==> src/rtl/fifo_stim_gen_if.sv <==
// FIFO-facing stimulus bus: write data, write/read enables and injected DUT reset.
interface fifo_stim_gen_if #(
  parameter int DATA_WIDTH = 16
);
  logic [DATA_WIDTH-1:0] data_in;
  logic                  wr_en;
  logic                  rd_en;
  logic                  dut_rst_n;

  modport master (output data_in, wr_en, rd_en, dut_rst_n);
  modport slave  (input  data_in, wr_en, rd_en, dut_rst_n);
endinterface

==> src/rtl/fifo_stim_gen.sv <==
// LFSR-driven FIFO stimulus engine: NUM_TXN registered stimulus cycles per run,
// random / fill-drain / simultaneous traffic, reproducible from SEED on every start.
module fifo_stim_gen #(
  parameter int          DATA_WIDTH = 16,
  parameter int          DEPTH      = 8,
  parameter int          NUM_TXN    = 1000,
  parameter int          WR_THRESH  = 179,
  parameter int          RD_THRESH  = 77,
  parameter int          RST_THRESH = 5,
  parameter logic [31:0] SEED       = 32'hACE1_0001
) (
  input  logic                   clk,
  input  logic                   rst_n,
  input  logic                   start,
  input  logic                   abort,
  input  logic [1:0]             mode,
  fifo_stim_gen_if.master        fifo,
  output logic                   busy,
  output logic                   done,
  output logic [31:0]            txn_count
);
  localparam logic [31:0]   MASK     = 32'h8020_0003;
  localparam logic [31:0]   SEED_NZ  = (SEED == 32'd0) ? 32'd1 : SEED;
  localparam int            PW       = $clog2(2 * DEPTH);
  localparam logic [PW-1:0] DEPTH_P  = PW'(DEPTH);
  localparam logic [PW-1:0] PH_LAST  = PW'(2 * DEPTH - 1);
  localparam logic [31:0]   LAST_TXN = 32'(NUM_TXN - 1);

  typedef enum logic [1:0] {IDLE, RUN, DONE} state_t;

  typedef struct packed {
    logic [DATA_WIDTH-1:0] data;
    logic                  wr;
    logic                  rd;
    logic                  rst_n;
  } stim_t;

  function automatic logic [31:0] step(input logic [31:0] x);
    return (x >> 1) ^ (x[0] ? MASK : 32'd0);
  endfunction

  // Mode 3 falls into the random branch on purpose.
  function automatic stim_t gen(input logic [1:0] m, input logic [31:0] l,
                                input logic [PW-1:0] ph);
    stim_t s;
    s.data  = l[DATA_WIDTH-1:0];
    s.wr    = 1'b1;
    s.rd    = 1'b1;
    s.rst_n = 1'b1;
    case (m)
      2'd1: begin
        s.wr = (ph < DEPTH_P);
        s.rd = !(ph < DEPTH_P);
      end
      2'd2: ;
      default: begin
        s.wr    = {1'b0, l[31:24]} < 9'(WR_THRESH);
        s.rd    = {1'b0, l[23:16]} < 9'(RD_THRESH);
        s.rst_n = !({1'b0, l[15:8]} < 9'(RST_THRESH));
      end
    endcase
    return s;
  endfunction

  state_t        state_q, state_d;
  logic [31:0]   lfsr_q, lfsr_d;
  logic [1:0]    mode_q, mode_d;
  logic [PW-1:0] phase_q, phase_d, phase_s;
  stim_t         stim_q, stim_d;
  logic [31:0]   txn_d;
  logic          busy_d, done_d;

  always_comb begin
    state_d = state_q;
    lfsr_d  = lfsr_q;
    mode_d  = mode_q;
    phase_d = phase_q;
    stim_d  = stim_q;
    txn_d   = txn_count;
    busy_d  = busy;
    done_d  = done;
    phase_s = (phase_q == PH_LAST) ? '0 : phase_q + 1'b1;

    if (abort) begin
      state_d      = IDLE;
      stim_d.wr    = 1'b0;
      stim_d.rd    = 1'b0;
      stim_d.rst_n = 1'b1;
      busy_d       = 1'b0;
      done_d       = 1'b0;
    end else begin
      case (state_q)
        IDLE, DONE: begin
          if (start) begin
            state_d = RUN;
            mode_d  = mode;
            lfsr_d  = step(SEED_NZ);
            phase_d = '0;
            txn_d   = 32'd0;
            busy_d  = 1'b1;
            done_d  = 1'b0;
            stim_d  = gen(mode, lfsr_d, '0);
          end
        end
        RUN: begin
          if (txn_count == LAST_TXN) begin
            state_d      = DONE;
            stim_d.wr    = 1'b0;
            stim_d.rd    = 1'b0;
            stim_d.rst_n = 1'b1;
            busy_d       = 1'b0;
            done_d       = 1'b1;
          end else begin
            txn_d   = txn_count + 32'd1;
            lfsr_d  = step(lfsr_q);
            phase_d = phase_s;
            stim_d  = gen(mode_q, lfsr_d, phase_s);
          end
        end
        default: state_d = IDLE;
      endcase
    end
  end

  always_ff @(posedge clk) begin
    if (!rst_n) begin
      state_q   <= IDLE;
      lfsr_q    <= SEED_NZ;
      mode_q    <= 2'd0;
      phase_q   <= '0;
      stim_q    <= '{data: '0, wr: 1'b0, rd: 1'b0, rst_n: 1'b1};
      txn_count <= 32'd0;
      busy      <= 1'b0;
      done      <= 1'b0;
    end else begin
      state_q   <= state_d;
      lfsr_q    <= lfsr_d;
      mode_q    <= mode_d;
      phase_q   <= phase_d;
      stim_q    <= stim_d;
      txn_count <= txn_d;
      busy      <= busy_d;
      done      <= done_d;
    end
  end

  assign fifo.data_in   = stim_q.data;
  assign fifo.wr_en     = stim_q.wr;
  assign fifo.rd_en     = stim_q.rd;
  assign fifo.dut_rst_n = stim_q.rst_n;
endmodule

==> src/flat_wrapper.sv <==
// flat-port wrapper written by rule: the top's interface ports become plain ports
module fifo_stim_gen_flat 
#(
  parameter int          DATA_WIDTH = 16,
  parameter int          DEPTH      = 8,
  parameter int          NUM_TXN    = 1000,
  parameter int          WR_THRESH  = 179,
  parameter int          RD_THRESH  = 77,
  parameter int          RST_THRESH = 5,
  parameter logic [31:0] SEED       = 32'hACE1_0001
)
  (clk, rst_n, start, abort, mode, busy, done, txn_count, fifo_data_in, fifo_wr_en, fifo_rd_en, fifo_dut_rst_n);
  fifo_stim_gen_if #(.DATA_WIDTH(DATA_WIDTH)) fifo_i ();
  input  logic clk;
  input  logic rst_n;
  input  logic start;
  input  logic abort;
  input  logic [1:0] mode;
  output logic busy;
  output logic done;
  output logic [31:0] txn_count;
  output wire logic [$bits(fifo_i.data_in)-1:0] fifo_data_in;
  output wire logic [$bits(fifo_i.wr_en)-1:0] fifo_wr_en;
  output wire logic [$bits(fifo_i.rd_en)-1:0] fifo_rd_en;
  output wire logic [$bits(fifo_i.dut_rst_n)-1:0] fifo_dut_rst_n;
  assign fifo_data_in = fifo_i.data_in;
  assign fifo_wr_en = fifo_i.wr_en;
  assign fifo_rd_en = fifo_i.rd_en;
  assign fifo_dut_rst_n = fifo_i.dut_rst_n;
  fifo_stim_gen #(.DATA_WIDTH(DATA_WIDTH), .DEPTH(DEPTH), .NUM_TXN(NUM_TXN), .WR_THRESH(WR_THRESH), .RD_THRESH(RD_THRESH), .RST_THRESH(RST_THRESH), .SEED(SEED)) u_core (.clk(clk), .rst_n(rst_n), .start(start), .abort(abort), .mode(mode), .fifo(fifo_i), .busy(busy), .done(done), .txn_count(txn_count));
endmodule
==> config.mk <==
export PLATFORM = asap7
export DESIGN_NAME = fifo_stim_gen_flat
export DESIGN_NICKNAME = d
export VERILOG_FILES = /design/src/rtl/fifo_stim_gen_if.sv /design/src/rtl/fifo_stim_gen.sv /design/src/flat_wrapper.sv
export SDC_FILE = /design/constraint.sdc
export NUM_CORES = 1
export LEC_CHECK = 0
export ABC_CLOCK_PERIOD_IN_PS = 261
export CAP_MARGIN = 20
export CORE_ASPECT_RATIO = 0.75
export CORE_MARGIN = 2
export CORE_UTILIZATION = 55
export CORNER = BC
export DETAILED_ROUTE_END_ITERATION = 7
export DONT_BUFFER_PORTS = 1
export PLACE_DENSITY = 0.73
export SKIP_CTS_REPAIR_TIMING = 1
export SYNTH_ARGS = -nofsm -noshare
export SYNTH_HDL_FRONTEND = slang
export SYNTH_SLANG_ARGS = --single-unit
==> constraint.sdc <==
# times in ps, capacitances in fF
create_clock -name clk -period 261 [get_ports clk]
set_input_delay 39.15 -clock clk [delete_from_list [all_inputs] [get_ports clk]]
set_output_delay 39.15 -clock clk [all_outputs]
set_load 1 [all_outputs]
Yosys cells after proc, flatten, opt, wreduce, memory -nomap -nowiden
Index checks and enable logic that the tools add are counted.
{ "classes": {"eq_ne": 11, "add_sub_neg": 2, "n_reduce_logical": 12, "magnitude_cmp": 4, "n_bitwise": 3, "mux": 27} }
{ "ops": {"columns": ["operator", "n"], "rows": [
  ["$mux 32", 5],
  ["$pmux 32 s2", 2],
  ["$pmux 19 s2", 1],
  ["$add 32x1->32 const B", 1],
  ["$eq 32x10->1 const B", 1],
  ["$xor 31x32->32", 1],
  ["$mux 19", 1],
  ["$mux 16", 1],
  ["$mux 4", 3],
  ["$pmux 2 s2", 3],
  ["$lt 8x3->1 const B", 1],
  ["$lt 8x7->1 const B", 1],
  ["$lt 8x8->1 const B", 1],
  ["$pmux 4 s2", 1],
  ["$eq 2x1->1 const B", 3],
  ["$eq 2x2->1 const B", 3],
  ["$reduce_and 3->1", 2],
  ["$reduce_or 2->1", 3],
  ["$mux 1", 5],
  ["$add 4x1->4 const B", 1],
  ["$eq 4x4->1 const B", 1],
  ["$lt 4x4->1 const B", 1],
  ["$mux 2", 2],
  ["$ne 2x2->1 const B", 2],
  ["other kinds (9)", 13]
]} }
{ "word_totals": {"output_inout_bits": 53, "elab_cells": 70, "ff_bits": 93} }

Depth between registers and ports, before layout
Gate-level depths: netlist of the first run.
{ "depth": {"ltp_word": 7, "mapped_depth": 8, "mapped_depth_nobuf": 5} }

Worst setup path before layout of the first run
OpenSTA, ideal clock, no wires.
{ "synth_path": {"path_type": "flip-flop to flip-flop", "startpoint": "register u_core.txn_count[1]", "endpoint": "register u_core.txn_count[29]", "setup_slack_ps": 48.4, "path_stages_with_launch": 7, "arrival_ps": 202.6, "t_required_ps": 250.9, "cell_sequence": "DFFHQNx1 OR4x2 OR3x1 OR5x1 BUFx3 OR3x1 OA211x2"} }
{ "synth_between": {"elab_chain_cells": 3, "elab_cells_between_ends": 6, "classes_between": "1 x add/sub; 2 x eq/ne; 2 x mux; 1 x reduce/logical"} }
{ "synth_lines": {"columns": ["item", "line", "source"], "rows": [
  ["start, declared", "fifo_stim_gen.sv:20", "output logic [31:0] txn_count"],
  ["start signal, assigned", "fifo_stim_gen.sv:141", "txn_count <= txn_d;"],
  ["$add 32x1->32 or $eq 32x10->1 (tied branches)", "fifo_stim_gen.sv:114, fifo_stim_gen.sv:106", null],
  ["$mux 32 or $ne 2x2->1 (tied branches)", null, null],
  ["$pmux 32 s2 or $reduce_and 4->1 (tied branches)", null, null]
]} }
Parallel ways exist; a longest one is shown, timed or not. The select of a mux whose other input is x is not followed.
A chain may end at the register's enable or synchronous reset.

Worst setup path after layout of the first run
{ "layout_path": {"startpoint": "register u_core.txn_count[0]", "endpoint": "register u_core.txn_count[28]"} }
Same word-level chain as after synthesis.

==> run_results.csv, run 1 <==
group,metric,value,unit
critical_path,worst-path-buf-inv,0,
die,core-area,109,um^2
global_route,grt_max_degree,28,
power_and_ir_drop,fin_total_pwr,0.906,mW
cts,ctsRootBufferMaster,"BUFx4",
cts,clk_latency,48,ps
die,ios,59,
die,rows,33,
synth,syn_inst,507,
critical_path,crit_start,"u_core.txn_count[0]$_SDFFE_PN0P_",
cts,clockBufferDepth,2,
hold_path,hold_path_startpoint,"start",
power_and_ir_drop,clkPwrFrac,41.1,%
flow_run,cap_viol_max_count,0,
critical_path,path_cells,"OR4x2 -> OR4x1 -> OR3x1 -> OR3x1 -> AOI211x1",
cts,cts_made_buffers,9,
critical_path,timing.rr.start,"u_core.txn_count[0]$_SDFFE_PN0P_",
critical_path,critical_path_class,"flop to flop",
synth,synth_top_cells_by_area,"DFFHQNx1 (37%), OA21x2 (7.1%), INVx1 (5.8%)",
critical_path,worstSetupStartpointType,"flop",
placement,dp_hpwl,944,um
layout,drive_gt1_share,26.2,%
critical_path,cp_common_cell,"OR3x1",
power_and_ir_drop,p_sw_share,24.8,%
critical_path,cpLargestDelayFamily,"simple AND/OR/NAND/NOR gates",
critical_path,max_stage_delay,51,ps
cts,clkTransAtPathRegs,19,ps
global_route,grt_pass1_vias,3838,
routing,drcViolationCount,0,
timing,tightest_slew,97.7,ps
timing,fin_crit,231,ps
synth,ys_seq_elements,78,
routing,drtPass1Iterations,4,
global_route,grtUsageTotal,7.15,%
critical_path,cp.arrival,266,ps
routing,dr_total_vias,4450,
hold_path,whs_path_depth,2,
die,die_h,13.2,um
synth,syn_area_per_cell,0.122,um^2
synth,synth_warnings,1,
timing,finClkSkew,3.23,ps
synth,ys_seq_area_share,36.6,%
critical_path,r2r_end,"u_core.txn_count[28]$_SDFFE_PN0P_",
routing,dr.first_iter.drc_count,143,
synth,synthesis.nets,513,
power_and_ir_drop,internal_power,0.682,mW
synth,synth_top_cell_by_area,"DFFHQNx1",
global_route,grt-ovfl-total,0,
synth,synth_cell_types,35,
timing,setup_viol,0,
timing,rsz0062_at_grt,"false",
cts,cts_tree,"built",
layout,diodes,0,
synth,synth.top_cell.area_share,36.6,%
layout,synthToLayoutAreaGrowth,2.94,%
run_status,status,"completed",
timing,final_hold_viol_count,0,
power_and_ir_drop,pwr-share-comb,7.4,%
hold_path,worst_hold_path.endpoint,"u_core.busy$_SDFFE_PP0P_",
critical_path,worstPathMaxFanout,10,
power_and_ir_drop,switchingPower,0.225,mW
hold_path,min_path_type,"input pin to flop",
routing,ant_nets,0,
power_and_ir_drop,p_per_area,14200,nW/um^2
timing,final.setup.tns,0,ps
synth,synth_area,62.1,um^2
placement,gp_congestion,0.590,
critical_path,rr_worst_depth,5,
timing,slew_viol_final,0,
timing,period_share,88.6,%
critical_path,slowest_stage,"DFFHQNx1",
power_and_ir_drop,p_leak,40.6,nW
placement,io_buffers,0,
routing,wirelength,1.30,mm
cts,clkSinkCount,78,
timing,slew_headroom,69.5,%
die,dieArea,215,um^2
power_and_ir_drop,power_frac_seq,51.5,%
synth,ys_async_sr_fraction,0,%
synth,ys_dominant_reg_cell,"DFFHQNx1",
cts,htree_levels,3,
layout,fillerInstances,584,
synth,synth_most_common_cell,"INVx1",
routing,wl_per_cell,2.33,um
die,initial_core_util,57.1,%
die,die_w,16.3,um
power_and_ir_drop,ir_drop,0.00409,V
critical_path,r2r_slack,30,ps
routing,routed_via_density,7.96,
synth,yosys-top-cells-count,"INVx1 (82), DFFHQNx1 (78), OA21x2 (43)",
global_route,grt_pass1_wl,1.98,mm
critical_path,crit_required,296,ps
layout,fin_nets,494,
critical_path,setup.worst_path.end_class,"flop",
timing,fmax,4330,MHz
through the flow:
step                cell area (um^2)  hold slack [ps]  util, %  setup WS, ps  instances
detailed placement              61.4             38.3     56.5          31.9        539
global placement                61.4             38.1     56.5          35.4        539
CTS                             63.6            -15.6     58.5          31.0        555
global route                    63.9             1.33     58.8          24.4        559
floorplan                       62.1             39.1        -          48.4        507
finish                          63.9             4.41     58.8          29.8        559
worst max path at each step:
stage,to,depth (start not counted)
finish,u_core.txn_count[28]$_SDFFE_PN0P_,5
floorplan,u_core.txn_count[29]$_SDFFE_PN0P_,6
global route,u_core.txn_count[28]$_SDFFE_PN0P_,5
global placement,u_core.txn_count[26]$_SDFFE_PN0P_,5
CTS,u_core.txn_count[28]$_SDFFE_PN0P_,5
detailed placement,u_core.txn_count[26]$_SDFFE_PN0P_,5
kinds of logic (layout without fill, tap and decap cells):
logic type | after synthesis | in the layout | synth area share, %
compound gates | 121 | 121 | 23.2
simple gates | 173 | 173 | 26.4
flops | 78 | 78 | 36.6
xor+xnor | 9 | 9 | 2.32
buf+inv | 126 | 112 | 11.4
cell usage in the layout, fill, tap and decap left out, types with 8 or more instances in the layout:
cell	Yosys	layout
INVx1	82	82
OAI21x1	10	10
AO21x1	24	24
DFFHQNx1	78	78
OR3x1	36	36
NAND2x1	16	16
OR4x1	10	10
BUFx4	0	9
AND4x1	20	20
AOI21x1	10	10
OA211x2	11	11
BUFx3	9	10
XNOR2x2	8	8
OA21x2	43	43
NOR2x1	11	11
OR2x2	8	8
AND2x2	15	15
AND3x1	36	36
sequential cells by signal, summed over array words and instances (netlist names):
name and flops:
u_core.busy 1, u_core.fifo.dut_rst_n 1, u_core.phase_q 4, u_core.state_q 2
u_core.mode_q 2, u_core.done 1, u_core.lfsr_q 32, u_core.fifo.data_in 1
u_core.txn_count 32, u_core.fifo.wr_en 1, u_core.fifo.rd_en 1
worst reg2reg max path: cells and delay by family, from the launching register on:
kind	cells	stage delay [ps]
AND/OR/NAND/NOR	4	157
AO/OA/AOI/OAI	1	11
flip-flops	1	51
power by group through the flow:
stage	clock, mW	combinational, mW	sequential (mW)
finish	0.373	0.0670	0.467
global route	0.389	0.0702	0.467
CTS	0.376	0.0637	0.467
detailed placement	0	0.0634	0.485
global placement	0	0.0632	0.485
floorplan	0	0.0635	0.484
routing by layer:
layer  wire length, um  global-route usage, %
M5                  31                   1.63
M4                 203                   3.94
M2                 528                   18.0
M3                 540                   11.7
M6                   0                      0
M7                   0                      0
layout make-up:
type                    instances  area [um^2]  share of cell area, %
well taps                      66         1.92                   3.01
clock inverters                 4        0.394                  0.616
repair buffers                 14         1.17                   1.82
flip-flops and latches         78         22.7                   35.6
inverters                      82         3.59                   5.61
multi-input cells             303         32.3                   50.5
clock buffers                  12         1.82                   2.85
Note: power is estimated with default switching activity, not from simulation.
==> run 2: changes to the inputs <==
--- a/config.mk
+++ b/config.mk
@@ -7,13 +7,15 @@
 export LEC_CHECK = 0
 export ABC_CLOCK_PERIOD_IN_PS = 261
 export CAP_MARGIN = 20
+export CELL_PAD_IN_SITES_DETAIL_PLACEMENT = 0
+export CELL_PAD_IN_SITES_GLOBAL_PLACEMENT = 1
 export CORE_ASPECT_RATIO = 0.75
 export CORE_MARGIN = 2
-export CORE_UTILIZATION = 55
+export CORE_UTILIZATION = 50
 export CORNER = BC
 export DETAILED_ROUTE_END_ITERATION = 7
 export DONT_BUFFER_PORTS = 1
-export PLACE_DENSITY = 0.73
+export PLACE_DENSITY = 0.82
 export SKIP_CTS_REPAIR_TIMING = 1
 export SYNTH_ARGS = -nofsm -noshare
 export SYNTH_HDL_FRONTEND = slang
==> run 2 against run 1 <==
Against the previous run: hold slack got worse by 2.3 ps; first-iteration DRC count fell by 20%; final area barely moved; power fell by 2.1%; critical path type unchanged; largest cell class unchanged; largest power group unchanged.
==> run_results.csv, run 2 (same netlist as run 1, synthesis figures left out) <==
group,metric,value,unit
cts,clkSinkCount,78,
timing,setup_viol,0,
cts,clk_latency,49,ps
timing,fin_crit,234,ps
routing,drtPass1Iterations,4,
placement,dpl-instance-area,61.6,um^2
critical_path,rr_worst_depth,5,
hold_path,worst_hold_path.endpoint,"u_core.busy$_SDFFE_PP0P_",
layout,final_cell_mix,"INVx1 (82), DFFHQNx1 (78), OA21x2 (43)",
global_route,grtUsageTotal,6.88,%
placement,gp_congestion,0.578,
layout,drive_gt1_share,26.3,%
cts,htree_levels,3,
timing,tightest_slew,101,ps
flow_run,cap_viol_max_count,0,
timing,fmax,4280,MHz
routing,dr.first_iter.drc_count,115,
routing,drcViolationCount,0,
layout,fillerInstances,636,
timing,period_share,89.5,%
critical_path,setup.worst_path.end_class,"flop",
run_status,status,"completed",
critical_path,crit_required,297,ps
critical_path,worstPathMaxFanout,10,
layout,diodes,0,
cts,cts_tree,"built",
critical_path,cp_common_cell,"OR3x1",
timing,slew_headroom,68.5,%
die,dieArea,230,um^2
timing,final.setup.tns,0,ps
layout,fin_nets,495,
hold_path,min_path_type,"input pin to flop",
hold_path,hold_path_startpoint,"start",
routing,routed_via_density,7.82,
global_route,grt-ovfl-total,0,
die,initial_core_util,51.3,%
critical_path,max_stage_delay,52,ps
die,die_w,16.9,um
layout,top_regs,"u_core.lfsr_q x32, u_core.txn_count x32, u_core.phase_q x4",
layout,stdcell_area,63.9,um^2
timing,finClkSkew,3.47,ps
routing,wl_per_cell,2.36,um
critical_path,slowest_stage,"DFFHQNx1",
hold_path,whs_path_depth,2,
routing,wirelength,1.33,mm
die,core-area,121,um^2
critical_path,path_cells,"OR4x2 -> OR4x1 -> OR3x1 -> OR3x1 -> AOI211x1",
power_and_ir_drop,ir_drop,0.00461,V
critical_path,r2r_end,"u_core.txn_count[28]$_SDFFE_PN0P_",
global_route,grt_pass1_wl,2.01,mm
critical_path,r2r_slack,27,ps
power_and_ir_drop,p_per_area,13900,nW/um^2
die,ios,59,
cts,clockBufferDepth,2,
global_route,grt_max_degree,26,
cts,ctsRootBufferMaster,"BUFx4",
layout,final_util,52.9,%
global_route,grt_pass1_vias,3839,
timing,slew_viol_final,0,
layout,final_common_cell,"INVx1",
timing,rsz0062_at_grt,"false",
placement,io_buffers,0,
die,rows,35,
layout,synthToLayoutAreaGrowth,2.98,%
cts,cts_made_buffers,9,
timing,final_hold_viol_count,0,
critical_path,critical_path_class,"flop to flop",
die,die_h,13.7,um
cts,clkTransAtPathRegs,19,ps
placement,dp_hpwl,966,um
critical_path,cp.arrival,269,ps
power_and_ir_drop,p_leak,40.5,nW
routing,dr_total_vias,4408,
routing,ant_nets,0,
critical_path,worstSetupStartpointType,"flop",
critical_path,timing.rr.start,"u_core.txn_count[0]$_SDFFE_PN0P_",
-- run 2: worst max path at each step --
| stage | start | to | slack, ps | cells after the start |
|---|---|---|---|---|
| 2_1_floorplan | u_core.txn_count[1]$_SDFFE_PN0P_ | u_core.txn_count[29]$_SDFFE_PN0P_ | 48 | 6 |
| 3_3_place_gp | u_core.txn_count[0]$_SDFFE_PN0P_ | u_core.txn_count[26]$_SDFFE_PN0P_ | 36 | 5 |
| 3_5_place_dp | u_core.txn_count[0]$_SDFFE_PN0P_ | u_core.txn_count[26]$_SDFFE_PN0P_ | 31 | 5 |
| 4_1_cts | u_core.txn_count[0]$_SDFFE_PN0P_ | u_core.txn_count[28]$_SDFFE_PN0P_ | 30 | 5 |
| 5_1_grt | u_core.txn_count[0]$_SDFFE_PN0P_ | u_core.txn_count[28]$_SDFFE_PN0P_ | 23 | 5 |
| 6_report | u_core.txn_count[0]$_SDFFE_PN0P_ | u_core.txn_count[28]$_SDFFE_PN0P_ | 27 | 5 |
-- run 2: worst max-delay path, delay by kind of cell (launching register included) --
| family | cells | cell delay, ps |
|---|---|---|
| and+or+nand+nor | 4 | 154 |
| DFF | 1 | 52 |
| AOI/OAI and AO/OA | 1 | 11 |
-- run 2: metal layers --
layer / wire, um / GRT usage, % / vias up / share of wire (%)
M1: - / - / 1709 / -
M2: 570 / 17.0 / 2366 / 43
M3: 543 / 11.4 / 295 / 41
M4: 181 / 3.52 / 38 / 14
M5: 36 / 1.92 / 0 / 2.7
M6: 0 / 0 / 0 / 0
M7: 0 / 0 / - / 0
-- run 2: area by class of cell --
cell class | count | area (um^2) | area share (%)
sequential | 78 | 22.7 | 35.6
clock inverter | 5 | 0.452 | 0.707
timing repair buffer | 15 | 1.25 | 1.96
clock buffer | 11 | 1.59 | 2.49
inverter | 82 | 3.59 | 5.61
multi-input combinational | 303 | 32.3 | 50.5
tap | 70 | 2.04 | 3.19
-- run 2: power by group --
group | switching, mW | total [mW] | internal (mW)
registers | 0.00861 | 0.467 | 0.458
clock network | 0.181 | 0.353 | 0.172
logic | 0.0401 | 0.0677 | 0.0276
total | 0.229 | 0.887 | 0.658
-- run 2: through the flow --
stage,std cells,total power [mW],worst slack (ps),hold WS (ps)
floorplan,507,0.547,48.4,39.1
global placement,544,0.549,35.5,38.9
detailed placement,544,0.549,31.2,39.3
CTS,560,0.887,29.6,-14.6
global route,564,0.907,22.5,1.16
finish,564,0.887,27.5,2.13
==> run 3: changes to the inputs <==
--- a/config.mk
+++ b/config.mk
@@ -5,17 +5,17 @@
 export SDC_FILE = /design/constraint.sdc
 export NUM_CORES = 1
 export LEC_CHECK = 0
-export ABC_CLOCK_PERIOD_IN_PS = 261
+export ABC_CLOCK_PERIOD_IN_PS = 280
 export CAP_MARGIN = 20
 export CELL_PAD_IN_SITES_DETAIL_PLACEMENT = 0
 export CELL_PAD_IN_SITES_GLOBAL_PLACEMENT = 1
 export CORE_ASPECT_RATIO = 0.75
 export CORE_MARGIN = 2
-export CORE_UTILIZATION = 50
+export CORE_UTILIZATION = 53
 export CORNER = BC
 export DETAILED_ROUTE_END_ITERATION = 7
 export DONT_BUFFER_PORTS = 1
-export PLACE_DENSITY = 0.82
+export PLACE_DENSITY = 0.86
 export SKIP_CTS_REPAIR_TIMING = 1
 export SYNTH_ARGS = -nofsm -noshare
 export SYNTH_HDL_FRONTEND = slang
==> constraint.sdc (replaced) <==
# times in ps, capacitances in fF
create_clock -name clk -period 280 [get_ports clk]
set_input_delay 42 -clock clk [delete_from_list [all_inputs] [get_ports clk]]
set_output_delay 42 -clock clk [all_outputs]
set_load 1 [all_outputs]
==> run 3 against run 2 <==
Against the previous run: combinational power fell by 8.1%; clock power down 22%; hold slack better by 5.6 ps; clock-buffer cell count stayed put; via count increased by 0.59%; sequential share of layout area rose by 0.44 points; global-route usage up 0.22 points; final cell count decreased by 1.2%; worst setup slack improved by 17 ps; first-iteration DRC count shrank 20%; final area shrank 1.2%; register-to-register slack improved by 17 ps; critical path type unchanged.
==> run_results.csv, run 3 (same netlist as run 1, synthesis figures left out) <==
group,metric,value,unit
cts,clk_latency,48,ps
cts,htree_levels,3,
routing,drtPass1Iterations,5,
timing,slew_viol_final,0,
layout,final_cell_mix,"INVx1 (82), DFFHQNx1 (78), OA21x2 (43)",
global_route,grt_max_degree,28,
critical_path,crit_required,316,ps
timing,slew_headroom,66.6,%
layout,final_util,55.4,%
cts,clockBufferDepth,2,
timing,setup_viol,0,
routing,wirelength,1.32,mm
die,rows,34,
cts,clkSinkCount,78,
critical_path,cpLargestDelayFamily,"simple AND/OR/NAND/NOR gates",
routing,ant_nets,0,
timing,fmax,4240,MHz
global_route,grt_pass1_wl,2.00,mm
timing,fin_crit,236,ps
placement,io_buffers,0,
critical_path,path_cells,"OR4x2 -> OR4x1 -> OR3x1 -> OR3x1 -> AOI211x1",
cts,clkTransAtPathRegs,17,ps
placement,gp_congestion,0.584,
cts,ctsRootBufferMaster,"BUFx4",
placement,dp_hpwl,950,um
die,die_h,13.4,um
critical_path,cp_common_cell,"OR3x1",
die,die_w,16.5,um
layout,final_common_cell,"INVx1",
timing,rsz0062_at_grt,"false",
die,initial_core_util,54.5,%
power_and_ir_drop,fin_total_pwr,0.775,mW
layout,synthToLayoutAreaGrowth,1.74,%
timing,final.setup.tns,0,ps
critical_path,slowest_stage,"DFFHQNx1",
critical_path,setup.worst_path.end_class,"flop",
routing,routed_via_density,7.96,
placement,dpl-instance-area,61.2,um^2
flow_run,cap_viol_max_count,0,
routing,drcViolationCount,0,
placement,pre_cts_ws,46.8,ps
timing,worst_slack,44.2,ps
layout,drive_gt1_share,25.6,%
global_route,grtUsageTotal,7.10,%
critical_path,max_stage_delay,54,ps
routing,dr.first_iter.drc_count,92,
layout,fillerInstances,637,
layout,diodes,0,
critical_path,critical_path_class,"flop to flop",
power_and_ir_drop,p_leak,39.7,nW
global_route,grt-ovfl-total,0,
run_status,status,"completed",
timing,tightest_slew,107,ps
die,dieArea,221,um^2
die,ios,59,
layout,fin_nets,492,
die,core-area,114,um^2
routing,wl_per_cell,2.37,um
critical_path,worstPathMaxFanout,10,
power_and_ir_drop,ir_drop,0.00267,V
cts,cts_tree,"built",
cts,cts_made_buffers,9,
critical_path,cp.arrival,272,ps
layout,stdcell_area,63.2,um^2
timing,final_hold_viol_count,0,
critical_path,worst-path-buf-inv,0,
hold_path,min_path_type,"input pin to flop",
timing,period_share,84.2,%
global_route,grt_pass1_vias,3836,
layout,top_regs,"u_core.lfsr_q x32, u_core.txn_count x32, u_core.phase_q x4",
power_and_ir_drop,p_per_area,12300,nW/um^2
routing,dr_total_vias,4434,
timing,finClkSkew,3.33,ps
critical_path,worstSetupStartpointType,"flop",
[run 3: report_power, final]
| part | switching, mW | total (mW) | internal (mW) |
|---|---|---|---|
| clock | 0.146 | 0.277 | 0.130 |
| sequential | 0.00831 | 0.436 | 0.428 |
| combinational | 0.0370 | 0.0622 | 0.0252 |
| total | 0.192 | 0.775 | 0.583 |
[run 3: per-stage QoR]
stage / std cells / hold slack [ps]
after floorplan: 507 / 39.1
after global placement: 538 / 40.7
after detailed placement: 538 / 41.1
after CTS: 552 / -8.01
after global routing: 557 / 4.79
final: 557 / 7.70
[run 3: path summary, 6_finish.rpt]
check | to | slack (ps) | cells past startpoint | start
worst max-delay path | u_core.txn_count[28]$_SDFFE_PN0P_ | 44 | 5 | u_core.txn_count[1]$_SDFFE_PN0P_
worst min-delay path | u_core.txn_count[0]$_SDFFE_PN0P_ | 8 | 1 | rst_n
worst max register to register | u_core.txn_count[28]$_SDFFE_PN0P_ | 44 | 5 | u_core.txn_count[1]$_SDFFE_PN0P_
worst min register to register | u_core.busy$_SDFFE_PP0P_ | 42 | 1 | u_core.busy$_SDFFE_PP0P_
[run 3: layout make-up]
class | count | area (um^2) | share of cell area (%)
sequential | 78 | 22.7 | 36.0
multi-input combinational | 303 | 32.3 | 51.1
clock buffer | 11 | 1.39 | 2.19
clock inverter | 3 | 0.219 | 0.346
timing repair buffer | 12 | 0.977 | 1.55
inverter | 82 | 3.59 | 5.68
tap | 68 | 1.98 | 3.14
[run 3: layer usage]
metal	global-route usage [%]	wire, um	vias up
M7	0	0	-
M6	0	0	0
M5	1.44	22	2
M4	3.81	182	36
M3	11.7	545	301
M2	18.1	569	2394
M1	-	-	1701
[run 3: worst reg2reg max path, delay by kind of cell, from the launching register on]
family	cells	stage delay, ps
flops	1	54
compound gates	1	11
simple gates	4	159
